### src/rtl/sar_adc_scan_ideal.sv
// Ideal multi-channel SAR ADC: scans a latched channel mask in ascending order,
// converting each held sample MSB-first against a bit-exact comparator.
module sar_adc_scan_ideal #(
   parameter int WIDTH        = 10,
   parameter int CHANNELS     = 4,
   parameter int CLK_DIV      = 2,
   parameter int SAMPLE_TICKS = 2
) (
   input  logic                       clk,
   input  logic                       reset,
   input  logic [CHANNELS*WIDTH-1:0]  input_voltage_real,
   input  logic [CHANNELS-1:0]        channel_mask,
   input  logic                       continuous,
   input  logic                       start,
   output logic                       busy,
   output logic                       eoc,
   output logic [WIDTH-1:0]           result,
   output logic [((CHANNELS > 1) ? $clog2(CHANNELS) : 1)-1:0] result_channel
);
   localparam int CW = (CHANNELS > 1) ? $clog2(CHANNELS) : 1;
   localparam int DW = (CLK_DIV > 1) ? $clog2(CLK_DIV) : 1;
   localparam int TW = (SAMPLE_TICKS > 1) ? $clog2(SAMPLE_TICKS) : 1;
   localparam int IW = (WIDTH > 1) ? $clog2(WIDTH) : 1;

   typedef enum logic [1:0] {IDLE, SAMPLE, CONVERT, DONE} state_t;

   state_t              state;
   logic [DW-1:0]       div;
   logic [TW-1:0]       stk;
   logic [IW-1:0]       bit_i;
   logic [WIDTH-1:0]    sar, held, trial, sel;
   logic [CHANNELS-1:0] mask_q;
   logic [CW-1:0]       ch;
   logic [CW:0]         first_in, first_q, next_q;
   logic                tick;

   // {found, index} of the lowest set bit of m strictly above 'above'
   function automatic logic [CW:0] find_set(input logic [CHANNELS-1:0] m, input int above);
      logic [CW:0] r;
      r = '0;
      for (int c = CHANNELS-1; c >= 0; c--)
         if (m[c] && c > above) r = {1'b1, CW'(c)};
      return r;
   endfunction

   always_comb begin
      tick     = (div == DW'(CLK_DIV-1));
      trial    = sar | (WIDTH'(1) << bit_i);
      sel      = input_voltage_real[ch*WIDTH +: WIDTH];
      first_in = find_set(channel_mask, -1);
      first_q  = find_set(mask_q, -1);
      next_q   = find_set(mask_q, int'(ch));
   end

   always_ff @(posedge clk) begin
      if (reset) begin
         state          <= IDLE;
         div            <= '0;
         stk            <= '0;
         bit_i          <= '0;
         sar            <= '0;
         held           <= '0;
         mask_q         <= '0;
         ch             <= '0;
         busy           <= 1'b0;
         eoc            <= 1'b0;
         result         <= '0;
         result_channel <= '0;
      end else begin
         eoc <= 1'b0;
         if (state != IDLE) div <= tick ? '0 : div + 1'b1;
         case (state)
            IDLE: if (start && first_in[CW]) begin
               mask_q <= channel_mask;
               ch     <= first_in[CW-1:0];
               busy   <= 1'b1;
               div    <= '0;
               stk    <= '0;
               state  <= SAMPLE;
            end
            SAMPLE: if (tick) begin
               if (stk == TW'(SAMPLE_TICKS-1)) begin
                  held  <= sel;
                  sar   <= '0;
                  bit_i <= IW'(WIDTH-1);
                  state <= CONVERT;
               end else begin
                  stk <= stk + 1'b1;
               end
            end
            CONVERT: if (tick) begin
               if (held >= trial) sar <= trial;
               if (bit_i == '0) state <= DONE;
               else             bit_i <= bit_i - 1'b1;
            end
            DONE: begin
               eoc            <= 1'b1;
               result         <= sar;
               result_channel <= ch;
               div            <= '0;
               stk            <= '0;
               // continuous is sampled live here so clearing it mid-scan ends after this scan
               if (next_q[CW]) begin
                  ch    <= next_q[CW-1:0];
                  state <= SAMPLE;
               end else if (continuous && first_q[CW]) begin
                  ch    <= first_q[CW-1:0];
                  state <= SAMPLE;
               end else begin
                  busy  <= 1'b0;
                  state <= IDLE;
               end
            end
            default: state <= IDLE;
         endcase
      end
   end
endmodule

### config.mk
export PLATFORM = asap7
export DESIGN_NAME = sar_adc_scan_ideal
export DESIGN_NICKNAME = d
export VERILOG_FILES = /design/src/rtl/sar_adc_scan_ideal.sv
export SDC_FILE = /design/constraint.sdc
export NUM_CORES = 1
export LEC_CHECK = 0
export ABC_AREA = 1
export BUFFER_PORTS_ARGS = -buffer_cell BUFx2_ASAP7_75t_R
export CAP_MARGIN = 20
export CORE_ASPECT_RATIO = 0.7
export CORE_MARGIN = 1
export CORE_UTILIZATION = 40
export CORNER = WC
export CTS_CLUSTER_SIZE = 12
export DETAILED_ROUTE_END_ITERATION = 10
export GPL_TIMING_DRIVEN = 1
export PLACE_DENSITY = 0.68
export SYNTH_ARGS = -nofsm -noshare
export SYNTH_HDL_FRONTEND = slang
export SYNTH_SLANG_ARGS = --single-unit
export TNS_END_PERCENT = 50
### constraint.sdc
# times in ps, capacitances in fF
create_clock -name clk -period 590 [get_ports clk]
set_input_delay 177 -clock clk [delete_from_list [all_inputs] [get_ports clk]]
set_output_delay 177 -clock clk [all_outputs]
set_load 5 [all_outputs]
### After elaboration in Yosys (flattened, before gate mapping)

Index checks and enable logic that the tools add are counted.
Widths: inputs -> output; s select.

| storage, ports and cells | value |
|---|---|
| register bits | 48 |
| bits in latches | 0 |
| RAM bits | 0 |
| bits in read-only memories | 0 |
| bits of input ports | 48 |
| output and inout port bits | 14 |
| memories | 0 |

| operators by class | value |
|---|---|
| add/subtract/negate cells | 3 |
| multiply operators | 1 |
| divide/modulo/power cells | 0 |
| order comparisons | 4 |
| equality and inequality tests | 13 |
| shift-type cells | 2 |
| multiplexer cells | 46 |
| bitwise logic cells | 1 |
| reduce and logical (&&, ||, !) cells | 19 |

Operator list:

| operator | count |
|---|---|
| $mux 10 | 4 |
| $shiftx 40x7->10 | 1 |
| $mux 3 | 11 |
| $pmux 10 s2 | 1 |
| $ne 2x2->1 const B | 9 |
| $mux 2 | 8 |
| $mux 4 | 4 |
| $reduce_and 5->1 | 3 |
| $mux 1 | 12 |
| $ge 10x10->1 | 1 |
| $or 10x10->10 | 1 |
| $shl 1x4->10 const A | 1 |
| $reduce_and 3->1 | 3 |
| $pmux 2 s4 | 1 |
| $pmux 4 s2 | 1 |
| $reduce_bool 2->1 | 3 |
| $logic_and 1x1->1 | 5 |
| $mul 2x3->5 const B | 1 |
| $eq 2x2->1 const B | 2 |
| $gt 2x2->1 const A | 2 |
| $logic_not 4->1 | 1 |
| $pmux 1 s2 | 2 |
| $pmux 2 s2 | 1 |
| $reduce_and 4->1 | 1 |
| 9 further kinds | 10 |

### Longest topological paths before layout

Gate-level depths: netlist of the first run.

| logic depth | value |
|---|---|
| depth in word-level cells | 8 |
| gate-level depth with buffers | 13 |

### Least setup slack after synthesis of the first run

No wires, ideal clock.

| timing path | value |
|---|---|
| path type | flip-flop to flip-flop |
| from | register bit_i[3] |
| to | register sar[0] |
| setup time | 29.9 ps |
| arrival | 456.9 ps |
| required time | 560.1 ps |
| path slack | 103.2 ps |
| stages on the path, launching flop included | 12 |
| buffers on the path | 0 |
| clock period less this slack | 486.8 ps |
| cell sequence | DFFHQNx1 -> NAND2x2 -> INVx2 -> AOI21x1 -> XOR2x2 -> NAND2x2 -> INVx1 -> NAND2x1 -> OAI21x1 -> AOI21x1 -> OAI21x1 -> AOI21x1 |

| on the way | value |
|---|---|
| longest elaborated chain between the ends | 5 |
| elaborated cells between the ends (all ways) | 8 |
| those cells by class | order compare: 1; eq/ne: 1; shift: 1; mux: 3; bitwise: 1; reduce/logical: 1 |

Ends and longest elaborated chain:

| item | line | RTL |
|---|---|---|
| from (decl) | 30 | `logic [IW-1:0] bit_i;` |
| from (signal assigned) | 85 | `bit_i <= IW'(WIDTH-1);` |
| from (signal assigned) | 94 | `else bit_i <= bit_i - 1'b1;` |
| $shl 1x4->10 (*) | 48 | `trial = sar \| (WIDTH'(1) << bit_i);` |
| $or 10x10->10 (*) | 48 |  |
| $ge 10x10->1 / $mux 10 (equally long branches) | 92 | `if (held >= trial) sar <= trial;` |
| $ne 2x2->1 (no line) / $mux 10 (equally long branches) | - |  |
| $reduce_and 5->1 (no line) / $pmux 10 s2 (equally long branches) | - |  |
| to (signal assigned) | 92 |  |
| to (decl) | 31 | `logic [WIDTH-1:0] sar, held, trial, sel;` |

Every way passes the cells marked *; elsewhere a longest branch is shown, timed or not. The select of a mux whose other input is x is not followed.
A chain may end at the register's enable or synchronous reset.

### Worst setup path in the final report of the first run

| timing path | value |
|---|---|
| from | register bit_i[1] |
| to | register sar[0] |

The elaborated chain is that of the path after synthesis.

==> results of run 1 <==
cells in the final DEF (no fill, tap or decap), types with 4 or more instances in the layout:
cell type / n
INVx2: 5
AND3x1: 6
OA211x2: 4
INVx1: 58
NOR2x1: 27
OAI21x1: 25
OA21x2: 79
XOR2x2: 7
NAND2x1: 36
OR3x1: 4
AO21x1: 21
AOI21x1: 34
AND2x2: 15
BUFx4: 5
NAND2x2: 4
DFFHQNx1: 48
BUFx2: 71
worst register-to-register path, stage delays in order (launching register included):
cell and delay (ps):
DFFHQNx1 126, NAND2x2 53, NOR2x2 27, INVx2 16
OAI21x1 23, XOR2x2 65, NAND2x1 18, NOR2x1 28
OAI21x1 24, AOI21x1 82, NAND2x1 35, AOI21x1 23
stage by stage:
step	utilization (%)	total power [mW]	instance area (um^2)	hold WS (ps)
final	46.3	0.171	52.8	91.9
after floorplan	-	0.124	46.3	85.5
after detailed placement	45.6	0.131	51.9	92.2
after CTS	46.3	0.172	52.8	92.2
after global placement	45.6	0.130	51.9	92.5
after global routing	46.3	0.176	52.8	96.0
worst min path at each step:
stage | to | cells past startpoint | from
2_1_floorplan | mask_q[3] | 1 | mask_q[3]
3_3_place_gp | mask_q[3] | 1 | mask_q[3]
3_5_place_dp | mask_q[3] | 1 | mask_q[3]
4_1_cts | mask_q[3] | 1 | mask_q[3]
5_1_grt | mask_q[3] | 1 | mask_q[3]
6_report | mask_q[3] | 1 | mask_q[3]
state kept, by name, indices dropped and copies added (netlist names):
| name | flops |
|---|---|
| held | 10 |
| result | 10 |
| sar | 10 |
| bit_i | 4 |
| mask_q | 4 |
| ch | 2 |
| result_channel | 2 |
| state | 2 |
| busy | 1 |
| div | 1 |
| eoc | 1 |
| stk | 1 |
power by group:
group	internal (mW)	switching [mW]
clock network	0.0194	0.0242
registers	0.0786	0.00211
logic	0.0232	0.0228
total	0.121	0.0490
per-layer routing:
metal	part of all wire, %	up-vias
M4	11	22
M3	44	160
M1	-	1426
M2	44	1858
M6	0	0
M7	0	-
M5	1.8	0
final cells by class:
class	count	area [um^2]
clock buffer	7	0.787
sequential	48	14.0
tap	66	1.92
inverter	64	2.90
clock inverter	1	0.0729
fill	620	61.2
multi-input combinational	271	27.9
timing repair buffer	71	5.19
cell families (layout without fill, tap and decap cells):
| group | Yosys count | count (layout) |
|---|---|---|
| DFF | 48 | 48 |
| AOI/OAI and AO/OA | 165 | 165 |
| buffers and inverters | 84 | 143 |
| and+or+nand+nor | 98 | 98 |
| xor gates and xnor gates | 8 | 8 |
==> results, run 1 <==
- The number of clock buffers inserted by TritonCTS is 5.
- After synthesis the cells add up to 46.3 um^2.
- The critical path starts at bit_i[1].
- The die height is around 11 um.
- The total number of yosys warnings is 1.
- After technology mapping, the gate count stands at 403.
- Dividing the final minimum period by the clock period gives just over 90%.
- The global routing usage on M3 is 12.5%.
- At the pin with the least slew margin, the transition time is 264 ps.
- The number of violations of the max-capacitance limit is 0.
- The critical path is of the flop to flop type.
- In this run the standard cell core region covers 114 um^2.
- The origin of the critical flop-to-flop path is bit_i[1].
- After detailed routing, the M3 layer carries approximately 400 um of wire.
- Buffers placed on the I/O ports in this run total 61.
- The maximum net fanout on the critical path is 10.
- The violation count after the first detailed-routing iteration is 43.
- After Yosys synthesis, XOR and XNOR cells account for ~2.8% of the synthesized area.
- The average routed wire per standard cell is 1.73 um.
- For this run, design rule violations remaining after detail routing come to 0.
- The length of routed wiring on M2 is between 300 and 400 um.
- Once the floorplan was initialized, standard cells occupied between 40% and 50% of the core.
- Timing analysis after detailed placement gives a worst setup slack of 56.8 ps.
- The weighted congestion at the end of routability-driven global placement is 0.550.
- In the post-synthesis netlist, the cell with the most instances is OA21x2.
- The register clock-pin slew on the reported worst setup and hold paths is 43 ps.
- Compared with the post-synthesis result, the final layout area differs by 14.0%.
- Of the synthesized area, sequential elements account for 30.2%.
- The number of hold-repair buffers added at the cts stage is 0.
- In this run the biggest area consumer among cell types represents 30.2% of the synthesized area.
- The global-route total usage across every layer is 6.91%.
- In this run the remaining antenna-violating nets after routing total 0.
- The detailed router placed 3,466 vias in this run.
- The data arrival time of the critical path is 604 ps.
- The number of buffers on the longest clock path is 2.
- Setup slack on the critical path of the routed design comes to 44.9 ps.
- Cells with a size suffix above 1 make up 42.4% of the layout.
- The number of storage elements in the synthesis netlist is 48.
- Static timing analysis puts the maximum clock frequency at 1830 MHz.
- After synthesis, the largest family of logic cells by area is compound AO/OA/AOI/OAI gates.
- Setup repair after global routing left no endpoint under its margin.
- Summing the areas of all compound-gate instances in the mapped netlist gives a little under two fifths of the synthesized area.
- For the final database, setup skew stands at around 7.6 ps.
- The endpoint kind of the worst setup timing path is a flop.
- The worst setup path endpoint is sar[0].
- The count of final max-slew check failures came to 0.
- The count of unique library cells instantiated by Yosys is 26.
- The maximum single-stage delay on the critical path is 126 ps.
- The number of cells upsized or downsized after cts is 0.
- Summed over all layers, the global routing overflow is 0.
- The die width is 14.9 um.
- The via count of the first global-routing pass was 3,270.
- The pin count of the biggest net entering global routing is 25.
- The fraction of registers with async set/reset is 0%.
- The average footprint of a synthesized cell is around 0.11 um^2.
- In this run the register-to-register setup slack is 45 ps.
- Data on the critical path is required at its endpoint by around 650 ps.
- Across the VDD grid, the largest voltage drop is 0.000904 V.
- The commonest cells after synthesis are OA21x2, INVx1, DFFHQNx1.
- TritonCTS built the clock tree.
- Of the total synthesized cell area, the portion taken by AND, OR, NAND and NOR gates is roughly a fifth.
- CTS saw 48 sinks.
- The number of antenna diodes in the final layout is 0.
- The signal on the critical path passes through NAND2x2 > NOR2x2 > INVx2 > OAI21x1 > XOR2x2 > NAND2x1 > NOR2x1 > OAI21x1 > AOI21x1 > NAND2x1 > AOI21x1.
- The M4 wirelength from detailed routing is 99 um.
- In this run the worst hold path is classified as flop to flop.
- The H-tree generated during clock tree synthesis spans 2 levels.
- The count of buffers added by post-CTS timing repair for setup is 0.
- Yosys attributes the largest share of cell area to DFFHQNx1, OA21x2, AOI21x1, NAND2x1, OAI21x1.
- The run finished with clean final reports.
- On the critical path the largest part of the delay comes from simple AND/OR/NAND/NOR gates.
- Of the total synthesized cell area, the portion taken by full adders, half adders and majority gates is 0%.
- The routed design could run at a clock period as short as 545 ps.
- The first TritonRoute pass finished after 2 iterations.
- The sum of routed wire length over all layers is 912 um.
- Setup violations remaining at the end of the flow were counted as 0.
- The highest-delay cell along the critical path is DFFHQNx1.
- During I/O placement, the number of pins put on the boundary was 62.
- For this run, global-route usage on M2 was measured as 16.5%.
- The final setup TNS is 0 ps.
- The total die area is 164 um^2.
- In the synthesized netlist the dominant register cell turns out to be DFFHQNx1.
- Measured in cells, the most critical reg-to-reg path has a length of 11.
- The number of nets in the finished design is 509.
- The synthesized design spends more area on one cell type than any other, namely DFFHQNx1.
- The insertion delay to the later sink of the worst-skew pair is around 86 ps.
- Power spread over the standard cell area amounts to 3240 nW/um^2.
- The peak-usage layer in the global routing report is M2.
- The M4 capacity usage during global routing is between 3 and 4%.
- The standard-cell row count is 33.
- After detailed routing, the number of vias per cell comes to 6.56.
- Once placement completed, the tool counted placed cells totaling between 500 and 600.
- The critical path startpoint category is a flop.
- The first global-routing pass estimated 1.50 mm of wire.
- In this run the static leakage power is between 700 and 800 nW.
- In this run the critical register-to-register path is captured at sar[0].
- The path length in cells of the critical path is 11.
- CTS placed an instance of BUFx4 at the clock tree root.
- The post-synth net total is around 450.
- The detailed-placement wirelength estimate is 731 um.
- The number of cells in the finished layout apart from fillers is 528.
- Headroom to the max-slew limit came out at 17.4%.
- The count of final hold-check violations is 0.
- The buffering stage count on the worst path with inverters included is 1.
No activity file was read; power rests on OpenSTA's default activity.
==> run 2: changes to the inputs <==
--- a/config.mk
+++ b/config.mk
@@ -6,7 +6,7 @@
 export NUM_CORES = 1
 export LEC_CHECK = 0
 export ABC_AREA = 1
-export BUFFER_PORTS_ARGS = -buffer_cell BUFx2_ASAP7_75t_R
+export BUFFER_PORTS_ARGS = -buffer_cell BUFx4_ASAP7_75t_R
 export CAP_MARGIN = 20
 export CORE_ASPECT_RATIO = 0.7
 export CORE_MARGIN = 1
==> run 2 against run 1 <==
Compared with the run above:
- sequential share of layout area shrank 0.89 points
- clock skew fell by 2.3 ps
- power grew 1.1%
- design area up 3.5%
- non-clock buffer count rose by 1
- critical endpoint is now sar[6]
- highest routed layer unchanged
- largest power group unchanged
- via count is 4.9% lower
- sequential power is essentially flat
==> results, run 2 (synthesis results as in run 1) <==
- The congestion estimate from routability-driven global placement came to 0.537.
- The tightest min-delay check is of the flop to flop type.
- The worst setup timing slack at the placement stage is 59.1 ps.
- The total power divided by cell area is 3170 nW/um^2.
- The storage element area is 14.0 um^2.
- The total die area is 164 um^2.
- The finished layout holds 529 standard cells, fillers aside.
- Final hold analysis gives a worst-case slack of 93.0 ps.
- The core footprint is 114 um^2.
- The flow ran to the end, and the final reports show no timing, DRC or antenna violations.
- The number of antenna diodes in the final layout is 0.
- For this run, the total global-route usage over all layers was measured as 6.79%.
- The routed design has just under 900 um of wire.
- Across the run, the number of max-cap violations was 0.
- Among all stages on the critical path, the largest delay is contributed by DFFHQNx1.
- The required arrival time at the worst endpoint is ~650 ps.
- The die height is approximately 11 um.
- After layout, the minimum clock period comes to 538 ps.
- The global-route wire length before repair is about 1.5 mm.
- Summing all placed instances gives a cell area of ~54 um^2.
- Pin placement for this block handled 62 I/O pins.
- The signal on the critical path passes through NAND2x2 > NOR2x2 > INVx2 > OAI21x1 > XOR2x2 > NAND2x1 > NOR2x1 > OAI21x1 > AOI21x1 > NAND2x1 > AOI21x1.
- The count of final hold-check violations is 0.
- The via count of the first global-routing pass is ~3,200.
- For this run, design rule violations remaining after detail routing come to 0.
- The end-of-flow core utilization is a little under half.
- The floorplan has 33 rows.
- Fill cells in the final layout number 595.
- The number of nets in the finished design is 510.
- The longest clock path from root to sink contains 2 buffers.
- The count of input and output buffers is 61.
- The worst setup path is launched from a flop.
- The H-tree was split into 2 levels.
- Summed over all cells, the static leakage comes to around 800 nW.
- The data arrival time of the critical path is ~600 ps.
- The final route contains 3,297 vias.
- In this run the critical register-to-register path is launched from bit_i[1].
- The register clock-pin slew on the reported worst setup and hold paths is 40 ps.
- The leading cell type in the layout, fill and taps excluded is OA21x2.
- Dividing the detail-routed via count by the number of cells gives between 6 and 7.
- For this configuration, the core starts out at a cell density of 40.6%.
- Including well taps, the total number of placed cells is 521.
- Setup violations remaining at the end of the flow were counted as 0.
- TritonCTS built the clock tree.
- Timing would allow up to 1860 MHz.
- After layout, the worst path uses between 90% and 100% of the clock period.
- The design draws 173 uW.
- The logic depth of the worst register-to-register path is 11.
- The detail route stage leaves a number of antenna-violating nets equal to 0.
- The largest registers in the layout are held x10, result x10, sar x10.
- The number of cells upsized or downsized after cts is 0.
- The transition time of the tightest slew-check pin is 191 ps.
- The clock root buffer is BUFx4.
- The source of the worst hold timing path is mask_q[3].
- Compared with the post-synthesis result, the final layout area differs by 17.9%.
- The total global routing overflow is 0.
- The normalized max-slew margin is 40.4%.
- Entering global routing, the biggest net connects 25 pins.
- Summing all non-filler instances in the final layout gives an area of 54.6 um^2.
- The insertion delay to the later sink of the worst-skew pair is 84 ps.
- In this run the register-to-register setup slack is approximately 52 ps.
- The HPWL after detailed placement is ~730 um.
- Before antenna repair, the detailed router went through 3 iterations.
- The final setup TNS is 0 ps.
- The violation count after the first detailed-routing iteration is a little under 60.
- The number of clock sinks is 48.
- The hold-critical path depth is 1.
- From left edge to right edge, the die measures between 10 and 15 um.
- The endpoint identified for the worst register-to-register timing path is sar[6].
- The buffering stage count on the worst path with inverters included is 1.
- Buffers added to address setup during post-CTS repair amount to 0.
- The maximum single-stage delay on the critical path is 124 ps.
- Summing all multi-input logic gate instances after layout gives ~28 um^2.
- The maximum net fanout on the critical path is 10.
- In this run, CTS created clock tree buffers numbering 5.
- The average routed wire per standard cell is 1.67 um.
- STA classifies the critical path endpoint as a flop.
- In the layout the commonest cells are OA21x2, BUFx4, INVx1, DFFHQNx1, NAND2x1.
- The count of final max-slew check failures is 0.
- The setup path with the least slack is of type flop to flop.
- The worst hold path terminates at mask_q[3].
- The final worst-path setup slack is 51.8 ps.
- Setup repair after global routing left no endpoint under its margin.
- Hold repair after CTS inserted 0 buffers.
- On the final layout, the worst clock skew is 5.24 ps.
- The post-route netlist has 42.5% of its cells at a drive strength greater than 1.
- The worst-case IR drop observed on VDD is 0.00116 V.
- The cell type group with the largest total delay on the critical path is simple AND/OR/NAND/NOR gates.
==> run 2: changes by cell type in the layout (fill, tap and decap cells not counted) <==
cell / previous run / this run
BUFx3: 1 / 0
BUFx4: 5 / 66
BUFx2: 71 / 12
==> run 2: metal layers <==
layer / track usage [%] / wire (um) / vias up
M7: 0 / 0 / -
M6: 0 / 0 / 0
M5: 1.10 / 16 / 0
M4: 3.45 / 91 / 24
M3: 12.2 / 373 / 145
M2: 16.4 / 400 / 1701
M1: - / - / 1427
==> run 2: how the worst max path moves through the flow <==
stage | end | cells past startpoint | slack [ps] | start
after floorplan | sar[0] | 11 | 103 | bit_i[3]
after global placement | sar[6] | 11 | 67 | bit_i[1]
after detailed placement | sar[3] | 11 | 59 | bit_i[1]
after CTS | sar[3] | 11 | 52 | bit_i[1]
after global routing | sar[5] | 11 | 30 | bit_i[1]
final | sar[6] | 11 | 52 | bit_i[1]
==> run 2: final cells by class <==
class	instances	area share (%)
multi-input cells	271	51.1
flip-flops and latches	48	25.6
repair buffers	72	12.9
inverters	64	5.31
well taps	66	3.52
clock buffers	7	1.44
clock inverters	1	0.133
==> run 2: worst register-to-register path, delay by kind of cell (launching register included) <==
kind,cells,stage delay (ps)
XOR/XNOR,1,63
flip-flops,1,124
AND/OR/NAND/NOR,5,158
buffers and inverters,1,17
AO/OA/AOI/OAI,4,152
==> run 2: where the power goes <==
group          internal [mW]  switching (mW)
Combinational         0.0257          0.0227
Sequential            0.0786         0.00215
Clock                 0.0194          0.0236
Total                  0.124          0.0485
